==> config.mk <==
export PLATFORM = ihp-sg13g2
export DESIGN_NAME = sw_playback
export DESIGN_NICKNAME = d
export VERILOG_FILES = /design/src/rtl/sw_playback_pkg.sv /design/src/rtl/playback_mem.sv /design/src/rtl/sw_playback.sv
export SDC_FILE = /design/constraint.sdc
export NUM_CORES = 1
export LEC_CHECK = 0
export ABC_AREA = 1
export BUFFER_PORTS_ARGS = -buffer_cell sg13g2_buf_2
export CORE_MARGIN = 20
export CORE_UTILIZATION = 55
export DETAILED_ROUTE_END_ITERATION = 6
export PLACE_DENSITY = 0.75
export SETUP_SLACK_MARGIN = 0.2
export SYNTH_ARGS = -nofsm -noshare
export SYNTH_HDL_FRONTEND = slang
export SYNTH_SLANG_ARGS = --single-unit
==> constraint.sdc <==
create_clock -name clk100_i -period 3.9 [get_ports clk100_i]
set_input_delay 0.78 -clock clk100_i [delete_from_list [all_inputs] [get_ports clk100_i]]
set_output_delay 0.78 -clock clk100_i [all_outputs]
set_load 0.01 [all_outputs]
==> src/rtl/sw_playback_pkg.sv <==
// Shared types and defaults for the switch-snapshot record/replay block.
package sw_playback_pkg;

  typedef enum logic [1:0] {
    IDLE  = 2'd0,
    FETCH = 2'd1,
    SHOW  = 2'd2
  } pb_state_t;

  localparam int unsigned DEF_DW    = 10;
  localparam int unsigned DEF_DEPTH = 16;
  localparam int unsigned DEF_AW    = 4;
  localparam int unsigned DEF_TICKS = 100_000_000;

  // Counter width for n states; never narrower than one bit.
  function automatic int unsigned pb_width(input int unsigned n);
    return (n <= 1) ? 1 : $clog2(n);
  endfunction

endpackage

==> src/rtl/playback_mem.sv <==
// Simple dual-port RAM: one write port, one registered read port (1-cycle latency).
module playback_mem #(
  parameter int unsigned DW    = 10,
  parameter int unsigned DEPTH = 16,
  parameter int unsigned AW    = 4
) (
  input  logic          i_clk,
  input  logic          i_we,
  input  logic [AW-1:0] i_waddr,
  input  logic [DW-1:0] i_wdata,
  input  logic [AW-1:0] i_raddr,
  output logic [DW-1:0] o_rdata
);

  logic [DW-1:0] r_mem [DEPTH];
  logic [DW-1:0] r_rdata;

  always_ff @(posedge i_clk) begin
    if (i_we) r_mem[i_waddr] <= i_wdata;
    r_rdata <= r_mem[i_raddr];
  end

  assign o_rdata = r_rdata;

endmodule

==> src/rtl/sw_playback.sv <==
// Record-and-replay reader: appends captured switch words, then shows each
// stored word on the LEDs for a fixed number of cycles with its index.
module sw_playback
  import sw_playback_pkg::*;
#(
  parameter int unsigned DW    = DEF_DW,
  parameter int unsigned DEPTH = DEF_DEPTH,
  parameter int unsigned AW    = DEF_AW,
  parameter int unsigned TICKS = DEF_TICKS
) (
  input  logic          clk100_i,
  input  logic          rst_i,
  input  logic          wr_en_i,
  input  logic [DW-1:0] wr_data_i,
  input  logic          play_i,
  input  logic          stop_i,
  input  logic          clear_i,
  input  logic          loop_i,
  output logic [DW-1:0] ledr_o,
  output logic [AW-1:0] idx_o,
  output logic [AW:0]   count_o,
  output logic          busy_o,
  output logic          full_o
);

  localparam int unsigned TW = pb_width(TICKS);
  localparam logic [TW-1:0] TICK_LAST = TW'(TICKS - 1);
  localparam logic [AW:0]   CNT_FULL  = (AW + 1)'(DEPTH);

  pb_state_t     r_state;
  logic [AW:0]   r_count;
  logic [AW-1:0] r_rd_ptr;
  logic [TW-1:0] r_tick;
  logic [DW-1:0] r_ledr;
  logic [AW-1:0] r_idx;

  logic [DW-1:0] w_rdata;
  logic          w_full;
  logic          w_play_go;
  logic          w_we;
  logic          w_last;

  assign w_full    = (r_count == CNT_FULL);
  assign w_play_go = (r_state == IDLE) && play_i && (r_count != '0);
  // Writes lose to every higher-priority event in the same cycle.
  assign w_we      = !rst_i && !clear_i && (r_state == IDLE) && !w_play_go
                     && wr_en_i && !w_full;
  assign w_last    = ({1'b0, r_rd_ptr} == (r_count - (AW + 1)'(1)));

  playback_mem #(
    .DW    (DW),
    .DEPTH (DEPTH),
    .AW    (AW)
  ) u_mem (
    .i_clk   (clk100_i),
    .i_we    (w_we),
    .i_waddr (r_count[AW-1:0]),
    .i_wdata (wr_data_i),
    .i_raddr (r_rd_ptr),
    .o_rdata (w_rdata)
  );

  always_ff @(posedge clk100_i) begin
    if (rst_i) begin
      r_state  <= IDLE;
      r_count  <= '0;
      r_rd_ptr <= '0;
      r_tick   <= '0;
      r_ledr   <= '0;
      r_idx    <= '0;
    end else if (clear_i) begin
      r_state <= IDLE;
      r_count <= '0;
      r_ledr  <= '0;
      r_idx   <= '0;
    end else if (stop_i && (r_state != IDLE)) begin
      r_state <= IDLE;
    end else begin
      case (r_state)
        IDLE: begin
          if (w_play_go) begin
            r_rd_ptr <= '0;
            r_state  <= FETCH;
          end else if (w_we) begin
            r_count <= r_count + (AW + 1)'(1);
          end
        end
        FETCH: begin
          r_tick  <= '0;
          r_state <= SHOW;
        end
        SHOW: begin
          // Read data lands during the first SHOW cycle; latch it there.
          if (r_tick == '0) begin
            r_ledr <= w_rdata;
            r_idx  <= r_rd_ptr;
          end
          if (r_tick == TICK_LAST) begin
            if (!w_last) begin
              r_rd_ptr <= r_rd_ptr + AW'(1);
              r_state  <= FETCH;
            end else if (loop_i) begin
              r_rd_ptr <= '0;
              r_state  <= FETCH;
            end else begin
              r_state <= IDLE;
            end
          end else begin
            r_tick <= r_tick + TW'(1);
          end
        end
        default: r_state <= IDLE;
      endcase
    end
  end

  assign ledr_o  = r_ledr;
  assign idx_o   = r_idx;
  assign count_o = r_count;
  assign busy_o  = (r_state != IDLE);
  assign full_o  = w_full;

endmodule
# After elaboration in Yosys (flattened, before gate mapping)
# Memories as Yosys holds them, arrays and structs flattened. A register that Yosys moved wholly into a read port is not among the register bits.
# Index checks and enable logic that the tools add are counted.
# classes
n_addsub,4
eq_ne,9
mux,14
bitwise,3
n_reduce_logical,25
# ops
op,n
$pmux 27 s2,1
$add 27x1->27 const B,1
$eq 27x27->1 const B,1
$logic_not 27->1,1
$mux 27,1
$mux 4,4
$logic_and 1x1->1,8
$pmux 4 s2,1
$reduce_and 4->1,2
$ne 2x2->1 const B,3
$pmux 2 s3,1
$reduce_and 6->1,1
$reduce_bool 2->1,3
$add 5x1->5 const B,1
$eq 4x5->1,1
$eq 5x5->1 const B,1
$reduce_bool 5->1,1
$sub 5x1->5 const B,1
$add 4x1->4 const B,1
$logic_not 1->1,4
$mux 1,4
$mux 2,2
$ne 3x3->1 const B,1
$not 1->1,3
7 further kinds,7
# word_totals
ff_bits,52
mem_bits_rw,160
in_bits,17
output_inout_bits,21
wordCells,62
n_memories,1
# mem_list
name,depth,width,read_ports,rd_ports_with_merged_regs,write_ports,line,source
u_mem.r_mem,16,10,1,1,1,playback_mem.sv:15,logic [DW-1:0] r_mem [DEPTH];

# Longest topological paths before layout
# Gate-level depths: netlist of run 1.
# logic_depth
depth_word,9
ltp_mapped,13
mapped_depth_nobuf,13

# Cells and area by module
# From an unflattened synthesis of run 1, not the netlist that was laid out.
# unflattened
hier_cells,1320
hier_area_um2,20138.0
# modules_own_cells
mod,instances,cells_per_inst,area_each_um2,seq_area_each_um2
playback_mem,1,983,15242.8,8328.1
sw_playback,1,337,4895.3,2547.4

# Worst setup path after synthesis of run 1
# No wires, ideal clock.
# synth_timing
path_type,input port to flip-flop
from,input rst_i
to,memory u_mem.r_mem[15][4]
setup_time_ns,0.128
t_arrival_ns,1.726
t_required_ns,3.772
setup_slack_ns,2.045
cell_stages,9
path_buffers,2
path_cell_list,nor2_1 > buf_1 > inv_1 > nor3_1 > nand2_2 > nor3_2 > nand2_1 > buf_4 > o21ai_1
# synth_via
elab_chain_cells,8
# synth_rtl
element,line,source
start: declaration,sw_playback.sv:12,"input logic rst_i,"
$logic_not 1->1,sw_playback.sv:46,assign w_we = !rst_i && !clear_i && (r_state == IDLE) && !w_play_go
$logic_and 1x1->1 (3 in series),sw_playback.sv:46,
$logic_and 1x1->1 (2 in series),sw_playback.sv:47,&& wr_en_i && !w_full;
$mux 1,playback_mem.sv:19,if (i_we) r_mem[i_waddr] <= i_wdata;
$mux 1 (implied by the code),playback_mem.sv:19,
end: declaration,playback_mem.sv:15,
# No other way between the ends.

# Worst setup path after layout of run 1
# layout_timing
from,input rst_i
to,memory u_mem.r_mem[4][1]
# Same word-level chain as after synthesis.

==> results of run 1 <==
worst min-delay path: cells and delay by family (launching register included):
kind	cells	cell delay, ns
flip-flops	1	0.16
buffers and inverters	1	0.03
AO/OA/AOI/OAI	1	0.04
sequential cells by signal, indices dropped and copies added, names as in the netlist:
signal / count
r_rd_ptr: 4
idx_o: 4
u_mem.o_rdata: 10
u_mem.r_mem: 160
r_tick: 27
count_o: 5
r_state: 2
ledr_o: 10
cell usage after synthesis, types with 2 or more instances:
cell type  instances  area, sq um
dfrbpq_1         222        10900
nor4_1            18          196
buf_2             22          200
a22oi_1           11          119
nor3_2             4         65.3
buf_4              7          102
nor3_1            36          327
o21ai_1          231         2100
nand3_1           33          299
inv_2              4         29.0
nand2b_1          16          145
nor2_2             6         65.3
nand2_1          236         1710
nor2_1           104          755
nor2b_1            6         54.4
buf_1             48          348
and3_1             6         76.2
xnor2_1            5         72.6
inv_1            102          555
nand4_1            5         54.4
a221oi_1           2         29.0
nand2_2            4         43.5
a21oi_1           71          644
worst min path at each step:
| stage | endpoint | depth (start not counted) | slack [ns] |
|---|---|---|---|
| CTS | ledr_o[6]$_SDFFE_PP0P_ | 2 | 0.27 |
| detailed placement | ledr_o[6]$_SDFFE_PP0P_ | 2 | 0.26 |
| global route | ledr_o[5]$_SDFFE_PP0P_ | 2 | 0.29 |
| floorplan | ledr_o[9]$_SDFFE_PP0P_ | 2 | 0.26 |
| finish | ledr_o[5]$_SDFFE_PP0P_ | 2 | 0.27 |
| global placement | ledr_o[0]$_SDFFE_PP0P_ | 2 | 0.26 |
per-layer routing:
metal | vias to the layer above | GRT usage | share of wire | wire length (um)
Metal1 | 4546 | - | - | -
Metal2 | 3995 | 0.227 | 0.52 | 18200
Metal3 | 167 | 0.144 | 0.45 | 15500
Metal4 | 2 | 0 | 0.030 | 1040
Metal5 | - | 0 | 0.00014 | 5
per-stage QoR:
stage / power (W) / cells / setup slack (ns) / hold WS (ns)
floorplan: 0.00328 / 1427 / 2.05 / 0.256
global placement: 0.00332 / 1480 / 1.36 / 0.259
detailed placement: 0.00332 / 1480 / 1.26 / 0.261
CTS: 0.00507 / 1514 / 1.57 / 0.269
global route: 0.00517 / 1514 / 1.34 / 0.285
finish: 0.00506 / 1515 / 1.54 / 0.270
logic make-up after synthesis:
logic type,Yosys count,synth area share
compound gates,316,0.153
xor+xnor,6,0.00459
buf+inv,184,0.0663
flops,222,0.574
other cells,1,0.000383
simple gates,477,0.202
final cells by class:
class | count | area [sq um] | area share
sequential | 222 | 10900 | 0.488
multi-input combinational | 799 | 6820 | 0.306
timing repair buffer | 131 | 1020 | 0.0456
tie | 222 | 1610 | 0.0722
inverter | 106 | 584 | 0.0262
clock inverter | 1 | 7.26 | 0.000325
antenna | 1 | 5.44 | 0.000244
clock buffer | 33 | 1390 | 0.0622
power by group:
part,internal [W],switching [W]
sequential,0.00315,0.0000146
combinational,0.0000386,0.0000951
clock,0.00113,0.000625
==> flow_metrics.env, run 1 <==
export IMPL_fillers=1670
export IMPL_min_period_ns=2.36
export IMPL_hold_buffers=0
export IMPL_hp_start="u_mem.o_rdata[5]$_DFF_P_"
export IMPL_syn_instance_count=1206
export IMPL_vias=8710
export IMPL_syn2layout_area_growth_pct=17.7
export IMPL_reg2reg_to="u_mem.r_mem[4][1]$_DFFE_PP_"
export IMPL_grt_pass1_vias=8767
export IMPL_p_leak_nw=812
export IMPL_postPlaceCellArea_sq_um=20900
export IMPL_drive_gt1_frac=0.0594
export IMPL_path_delay_family="buffers and inverters"
export IMPL_drv_fanout=0
export IMPL_finalInstanceArea_sq_um=22300
export IMPL_final_core_util=0.664
export IMPL_row_count=48
export IMPL_worst_ep_required_time_ns=4.08
export IMPL_io_pins=38
export IMPL_max_freq_mhz=423
export IMPL_via_per_inst=5.75
export IMPL_grt_max_degree=9
export IMPL_hold_path_class="flip-flop to flip-flop"
export IMPL_crit_fanout=8
export IMPL_layout_common_cells="nand2_1, o21ai_1, dfrbpq_1, tiehi, nor2_1"
export IMPL_worstSetupEndpointType="flip-flop"
export IMPL_first_iter_violations=416
export IMPL_gp_congestion=0.485
export IMPL_ys_ff_latch=222
export IMPL_cts_inserted_buffers=33
export IMPL_reg2reg_slack_ns=1.76
export IMPL_hold_viol=0
export IMPL_cts_max_path_buffers=3
export IMPL_cts_root_buf="buf_8"
export IMPL_worstRegToRegCells=13
export IMPL_postCtsSetupRepairBufs=0
export IMPL_ant_nets=0
export IMPL_wl_per_cell_um=23.0
export IMPL_nWellTaps=0
export IMPL_crit_path_start="rst_i"
export IMPL_crit_chain="buf_2, nor2_1, inv_1, nor3_1, nand2_2, buf_1, inv_1, nand3_1, buf_1, buf_1, nand2_1, o21ai_1"
export IMPL_drc_errors=0
export IMPL_grt_pass1_wl_um=55500
export IMPL_status="finished, final reports clean"
export IMPL_clock_latency_ns=0.30
export IMPL_cts_resized=0
export IMPL_max_slew_margin_rel=0.781
export IMPL_grt_overflow_total=0
export IMPL_setup_viol=0
export IMPL_synth_ff_type="dfrbpq_1"
export IMPL_worstSetupStartpointType="input port"
export IMPL_cts_sinks=222
export IMPL_synth_area_per_cell_sq_um=15.7
export IMPL_maxSlewViolCount=0
export IMPL_yosysWarnings=1
export IMPL_core_sq_um=33600
export IMPL_cpPeakStageDelay_ns=0.28
export IMPL_clk_pin_slew_ns=0.03
export IMPL_ys_types=30
export IMPL_timing_final_crit_share=0.606
export IMPL_synth_seq_area_share=0.574
export IMPL_track_usage=0.0904
export IMPL_drt_pass1_iterations=5
export IMPL_layout_commonest_cell="nand2_1"
export IMPL_htreeDepth=2
export IMPL_slowest_stage="nand3_1"
export IMPL_criticalPathCategory="input port to flip-flop"
export IMPL_critPathCapture="u_mem.r_mem[4][1]$_DFFE_PP_"
export IMPL_finalClockSkew_ns=0.00845
export IMPL_r2r_start="count_o[2]$_SDFFE_PP0P_"
export IMPL_rsz0062_at_grt="false"
export IMPL_setup_tns_ns=0
export IMPL_path_depth=12
export IMPL_antenna_found_initial=0
export IMPL_fp_dieW_um=226
export IMPL_max_vdd_ir_drop_uv=4360
export IMPL_arrival_ns=2.54
export IMPL_crit_path_frequent_cell="buf_1"
export IMPL_powerDensity_nw_per_um2=227
export IMPL_fp_dieH_um=226
export IMPL_crit_buf_inv=6
export IMPL_portBuffers=37
export IMPL_routed_wl_um=34800
export IMPL_hpwlAfterDp_um=26500
export IMPL_synthesis_area_sq_um=19000
export IMPL_max_cap_violations=0
export IMPL_initial_utilization=0.564
export IMPL_die_area_sq_um=50900
export IMPL_fin_nets=1532
export IMPL_worst_slew_pin_slew_ns=0.550
export IMPL_cts_tree="built"
Power figures use the tool's default switching activity.
==> inputs of run 2 (changes only) <==
--- a/config.mk
+++ b/config.mk
@@ -5,7 +5,7 @@
 export SDC_FILE = /design/constraint.sdc
 export NUM_CORES = 1
 export LEC_CHECK = 0
-export ABC_AREA = 1
+export ABC_AREA = 0
 export BUFFER_PORTS_ARGS = -buffer_cell sg13g2_buf_2
 export CORE_MARGIN = 20
 export CORE_UTILIZATION = 55
==> constraint.sdc (replaced) <==
create_clock -name clk100_i -period 2.3 [get_ports clk100_i]
set_input_delay 0.46 -clock clk100_i [delete_from_list [all_inputs] [get_ports clk100_i]]
set_output_delay 0.46 -clock clk100_i [all_outputs]
set_load 0.01 [all_outputs]
==> flow_metrics.env, run 2 <==
export IMPL_postPlaceCellArea_sq_um=21300
export IMPL_cts_tree="built"
export IMPL_synth_area_top_cells="dfrbpq_1, mux2_1, mux4_1, buf_1, a21oi_1"
export IMPL_worstSetupEndpointType="flip-flop"
export IMPL_via_per_inst=5.86
export IMPL_r2r_start="r_state[1]$_SDFFE_PP0P_"
export IMPL_synth_most_common_cell="dfrbpq_1"
export IMPL_crit_fanout=7
export IMPL_ys_ff_latch=222
export IMPL_criticalPathCategory="flip-flop to flip-flop"
export IMPL_synth_top_area_share=0.558
export IMPL_postCtsSetupRepairBufs=0
export IMPL_top_register="u_mem.r_mem"
export IMPL_grt_overflow_total=0
export IMPL_hold_viol=0
export IMPL_max_slew_margin_rel=0.825
export IMPL_first_iter_violations=290
export IMPL_setup_viol=0
export IMPL_clock_latency_ns=0.31
export IMPL_worstRegToRegCells=6
export IMPL_worst_ep_required_time_ns=2.48
export IMPL_reg2reg_to="u_mem.r_mem[0][5]$_DFFE_PP_"
export IMPL_layout_common_cells="dfrbpq_1, tiehi, mux2_1"
export IMPL_syn_instance_count=859
export IMPL_synthesis_area_sq_um=19500
export IMPL_yosysTopAreaCell="dfrbpq_1"
export IMPL_fillers=1588
export IMPL_whs_ns=0.281
export IMPL_synth_seq_area_share=0.558
export IMPL_crit_path_start="r_state[1]$_SDFFE_PP0P_"
export IMPL_p_leak_nw=896
export IMPL_status="finished, final reports clean"
export IMPL_core_sq_um=34800
export IMPL_drt_pass1_iterations=4
export IMPL_cts_root_buf="buf_8"
export IMPL_io_pins=38
export IMPL_grt_pass1_wl_um=48800
export IMPL_synth_ff_type="dfrbpq_1"
export IMPL_initial_utilization=0.561
export IMPL_final_core_util=0.652
export IMPL_syn2layout_area_growth_pct=16.2
export IMPL_portBuffers=37
export IMPL_routed_wl_um=31400
export IMPL_clk_pin_slew_ns=0.03
export IMPL_min_period_ns=1.80
export IMPL_synth_area_per_cell_sq_um=22.7
export IMPL_die_area_sq_um=52100
export IMPL_setup_slack_ns=0.503
export IMPL_htreeDepth=2
export IMPL_largest_register_ffs=160
export IMPL_nWellTaps=0
export IMPL_gp_congestion=0.469
export IMPL_dp_slack_ns=0.284
export IMPL_synthTopCellsByCount="dfrbpq_1, mux2_1, buf_1"
export IMPL_cts_max_path_buffers=3
export IMPL_maxSlewViolCount=0
export IMPL_setup_tns_ns=0
export IMPL_max_freq_mhz=557
export IMPL_drive_gt1_frac=0.0825
export IMPL_largestRegisters="u_mem.r_mem: 160 flops, r_tick: 27 flops"
export IMPL_row_count=49
export IMPL_arrival_ns=1.98
export IMPL_critPathCapture="u_mem.r_mem[0][5]$_DFFE_PP_"
export IMPL_ys_types=35
export IMPL_worstSetupStartpointType="flip-flop"
export IMPL_timing_final_crit_share=0.781
export IMPL_finalInstanceArea_sq_um=22700
export IMPL_powerDensity_nw_per_um2=377
export IMPL_antenna_found_initial=0
export IMPL_hpwlAfterDp_um=23700
export IMPL_ant_nets=0
export IMPL_fp_dieW_um=228
export IMPL_hp_start="u_mem.o_rdata[2]$_DFF_P_"
export IMPL_antenna_cells=0
export IMPL_yosysWarnings=1
export IMPL_max_vdd_ir_drop_uv=3870
export IMPL_wl_per_cell_um=27.5
export IMPL_track_usage=0.0801
export IMPL_drv_fanout=0
export IMPL_grt_max_degree=9
export IMPL_vias=6684
export IMPL_grt_pass1_vias=7197
export IMPL_max_cap_violations=0
export IMPL_reg2reg_slack_ns=0.50
export IMPL_cts_resized=0
export IMPL_worst_slew_pin_slew_ns=0.439
export IMPL_hold_path_class="flip-flop to flip-flop"
export IMPL_hold_buffers=0
export IMPL_finalClockSkew_ns=0.0115
export IMPL_fin_nets=1158
export IMPL_rsz0062_at_grt="false"
export IMPL_min_delay_path_depth=2
export IMPL_cts_inserted_buffers=33
export IMPL_cts_sinks=222
export IMPL_fp_dieH_um=228
export IMPL_drc_errors=0
==> run 2: changes by cell type in the layout (fill, tap and decap cells not counted), sizes merged, moves of 14 or more <==
| cell | delta |
|---|---|
| inv | -88 |
| o21ai | -196 |
| xnor2 | +14 |
| nand2 | -201 |
| nor3 | -23 |
| a21oi | -27 |
| nor2 | -62 |
| mux2 | +173 |
| mux4 | +37 |
| nand3 | -20 |
==> run 2: worst max-delay path: stages (launching register included) <==
cell and delay, ns:
dfrbpq_1 0.23, nor2_1 0.11, nand3_1 0.26, or3_1 0.27
nor3_1 0.37, buf_2 0.25, mux2_1 0.18
==> run 2: how the worst min path moves through the flow <==
stage | endpoint
after CTS | ledr_o[2]$_SDFFE_PP0P_
after global routing | ledr_o[6]$_SDFFE_PP0P_
final | ledr_o[2]$_SDFFE_PP0P_
after floorplan | ledr_o[0]$_SDFFE_PP0P_
after global placement | ledr_o[2]$_SDFFE_PP0P_
after detailed placement | ledr_o[2]$_SDFFE_PP0P_
==> run 2: cells by family (layout without fill, tap and decap cells) <==
logic type,Yosys count,in the layout,share of synthesized area
xor gates and xnor gates,25,25,0.0186
buffers and inverters,111,171,0.0492
AOI/OAI and AO/OA,93,93,0.0467
muxes,210,210,0.233
DFF,222,222,0.558
other,1,222,0.000372
and+or+nand+nor,197,197,0.0937
==> run 2: layout make-up <==
class                      count  area (sq um)  share of cell area
clock buffer                  33          1390              0.0613
clock inverter                 1          7.26            0.000320
inverter                      18          98.0             0.00432
multi-input combinational    525          7650               0.338
sequential                   222         10900               0.480
tie                          222          1610              0.0711
timing repair buffer         119          1030              0.0453
==> run 2: where the power goes <==
part	switching (W)	total, W	internal [W]
clock network	0.00106	0.00298	0.00192
logic	0.000128	0.000218	0.0000901
registers	0.0000224	0.00535	0.00533
total	0.00121	0.00855	0.00734
==> run 2: per-layer routing <==
| layer | vias up | GRT usage | wire length, um |
|---|---|---|---|
| Metal5 | - | 0 | 0 |
| Metal4 | 0 | 0 | 207 |
| Metal1 | 3590 | - | - |
| Metal3 | 64 | 0.136 | 14500 |
| Metal2 | 3030 | 0.190 | 16700 |
==> run 2: stage by stage <==
step                      total power, W  std cells
after floorplan                  0.00554       1080
after global placement           0.00561       1106
after detailed placement         0.00561       1106
after CTS                        0.00857       1140
after global routing             0.00873       1140
final                            0.00855       1140
==> inputs of run 3 (changes only) <==
--- a/config.mk
+++ b/config.mk
@@ -5,12 +5,12 @@
 export SDC_FILE = /design/constraint.sdc
 export NUM_CORES = 1
 export LEC_CHECK = 0
-export ABC_AREA = 0
+export ABC_AREA = 1
 export BUFFER_PORTS_ARGS = -buffer_cell sg13g2_buf_2
 export CORE_MARGIN = 20
 export CORE_UTILIZATION = 55
 export DETAILED_ROUTE_END_ITERATION = 6
-export PLACE_DENSITY = 0.75
+export PLACE_DENSITY = 0.78
 export SETUP_SLACK_MARGIN = 0.2
 export SYNTH_ARGS = -nofsm -noshare
 export SYNTH_HDL_FRONTEND = slang
==> constraint.sdc (replaced) <==
create_clock -name clk100_i -period 1.5 [get_ports clk100_i]
set_input_delay 0.3 -clock clk100_i [delete_from_list [all_inputs] [get_ports clk100_i]]
set_output_delay 0.3 -clock clk100_i [all_outputs]
set_load 0.01 [all_outputs]
==> flow_metrics.env, run 3 (synthesis gave the netlist of run 1 again) <==
export IMPL_max_freq_mhz=645
export IMPL_antenna_cells=0
export IMPL_setup_slack_ns=-0.0513
export IMPL_final_cells=1675
export IMPL_track_usage=0.0997
export IMPL_final_core_util=0.770
export IMPL_grt_overflow_total=0
export IMPL_hold_buffers=0
export IMPL_antenna_found_initial=0
export IMPL_drive_gt1_frac=0.216
export IMPL_wl_per_cell_um=26.5
export IMPL_gr_usage_metal3=0.154
export IMPL_hp_start="wr_data_i[5]"
export IMPL_drt_pass1_iterations=4
export IMPL_vias=9993
export IMPL_syn2layout_area_growth_pct=36.6
export IMPL_cts_inserted_buffers=33
export IMPL_nWellTaps=0
export IMPL_max_slew_margin_rel=0.876
export IMPL_crit_fanout=2
export IMPL_largestRegisters="u_mem.r_mem: 160 flops, r_tick: 27 flops"
export IMPL_min_delay_path_depth=3
export IMPL_cts_max_path_buffers=3
export IMPL_metal2_usage=0.251
export IMPL_dp_slack_ns=-0.0781
export IMPL_status="complete, but fails checks"
export IMPL_criticalPathCategory="flip-flop to flip-flop"
export IMPL_fp_dieW_um=226
export IMPL_ant_nets=0
export IMPL_grt_max_degree=9
export IMPL_worstSetupStartpointType="flip-flop"
export IMPL_clock_latency_ns=0.30
export IMPL_initial_utilization=0.564
export IMPL_drc_errors=0
export IMPL_violations="negative setup slack"
export IMPL_fillers=1236
export IMPL_largest_register_ffs=160
export IMPL_timing_final_crit_share=1.03
export IMPL_finalPower_w=0.0133
export IMPL_setup_tns_ns=-0.113
export IMPL_worstSetupEndpointType="flip-flop"
export IMPL_max_vdd_ir_drop_uv=10700
export IMPL_rsz0062_at_grt="true"
export IMPL_top_register="u_mem.r_mem"
export IMPL_min_period_ns=1.55
export IMPL_maxSlewViolCount=0
export IMPL_grt_pass1_vias=8994
export IMPL_row_count=48
export IMPL_grt_pass1_wl_um=60200
export IMPL_portBuffers=37
export IMPL_cts_root_buf="buf_8"
export IMPL_worstRegToRegCells=15
export IMPL_clk_pin_slew_ns=0.03
export IMPL_worst_ep_required_time_ns=1.67
export IMPL_first_iter_violations=669
export IMPL_io_pins=38
export IMPL_grt_use_metal4=0.00422
export IMPL_hold_viol=0
export IMPL_cts_sinks=222
export IMPL_via_per_inst=5.97
export IMPL_crit_path_start="r_tick[0]$_SDFFE_PP0P_"
export IMPL_dp_cells=1549
export IMPL_layout_commonest_cell="o21ai_1"
export IMPL_core_sq_um=33600
export IMPL_setup_viol=3
export IMPL_gp_congestion=0.487
export IMPL_hold_path_class="input port to flip-flop"
export IMPL_powerDensity_nw_per_um2=514
export IMPL_p_leak_nw=706
export IMPL_max_cap_violations=0
export IMPL_grt_busiest_layer="Metal2"
export IMPL_finalClockSkew_ns=0.00924
export IMPL_r2r_start="r_tick[0]$_SDFFE_PP0P_"
export IMPL_drv_fanout=0
export IMPL_hpwlAfterDp_um=28600
export IMPL_arrival_ns=1.72
export IMPL_worst_slew_pin_slew_ns=0.311
export IMPL_htreeDepth=2
export IMPL_routed_wl_um=44500
export IMPL_fin_nets=1693
export IMPL_layout_common_cells="o21ai_1, tiehi, dfrbpq_1"
export IMPL_cts_tree="built"
export IMPL_die_area_sq_um=50900
export IMPL_fp_dieH_um=226
[run 3: cell types whose count changed in the layout (fill, tap and decap cells not counted), sizes merged, moves of 14 or more]
cell   change
nand2    +201
nor2      +62
a21oi     +27
nor3      +23
nand3     +20
o21ai    +196
mux4      -37
buf      +173
inv       +88
xnor2     -14
mux2     -173
[run 3: final cells by class]
| class | count | area [sq um] | area share |
|---|---|---|---|
| repair buffers | 292 | 3980 | 0.154 |
| multi-input cells | 799 | 7370 | 0.285 |
| clock inverters | 1 | 7.26 | 0.000280 |
| flip-flops and latches | 222 | 10900 | 0.421 |
| inverters | 106 | 644 | 0.0249 |
| clock buffers | 33 | 1390 | 0.0536 |
| tie cells | 222 | 1610 | 0.0622 |
[run 3: path summary, 6_finish.rpt]
kind,end,slack (ns)
max reg2reg,r_tick[3]$_SDFFE_PP0P_,-0.05
min reg2reg,ledr_o[8]$_SDFFE_PP0P_,0.27
max,r_tick[3]$_SDFFE_PP0P_,-0.05
min,u_mem.r_mem[4][5]$_DFFE_PP_,0.27
[run 3: worst max-delay path, cell delays in order (launching register included)]
cell      delay [ns]
dfrbpq_1        0.19
nand3_1         0.13
buf_1           0.09
buf_1           0.08
buf_1           0.08
buf_1           0.06
buf_2           0.08
buf_1           0.07
buf_2           0.08
buf_1           0.07
buf_1           0.07
buf_1           0.07
buf_2           0.08
o21ai_1         0.09
nand2_1         0.09
a21oi_1         0.10
[run 3: power by group]
group / switching (W) / internal (W) / total [W]
sequential: 0.0000426 / 0.00820 / 0.00824
combinational: 0.000292 / 0.000143 / 0.000435
clock: 0.00168 / 0.00294 / 0.00463
[run 3: timing repair]
item / in CTS / in global routing
resized for setup: 72 / 238
pin swaps: 18 / 44
endpoints found under the setup margin: 207 / 211
setup buffers: 42 / 50
[run 3: layer usage]
| layer | routed length (um) | part of all wire |
|---|---|---|
| Metal3 | 18000 | 0.41 |
| Metal5 | 19 | 0.00043 |
| Metal2 | 22600 | 0.51 |
| Metal4 | 3860 | 0.087 |
[run 3: metrics by stage]
stage          area [sq um]  hold WS (ns)
2_1_floorplan         20600         0.256
3_3_place_gp          21700         0.260
3_5_place_dp          21700         0.261
4_1_cts               23800         0.251
5_1_grt               25900         0.262
6_report              25900         0.272
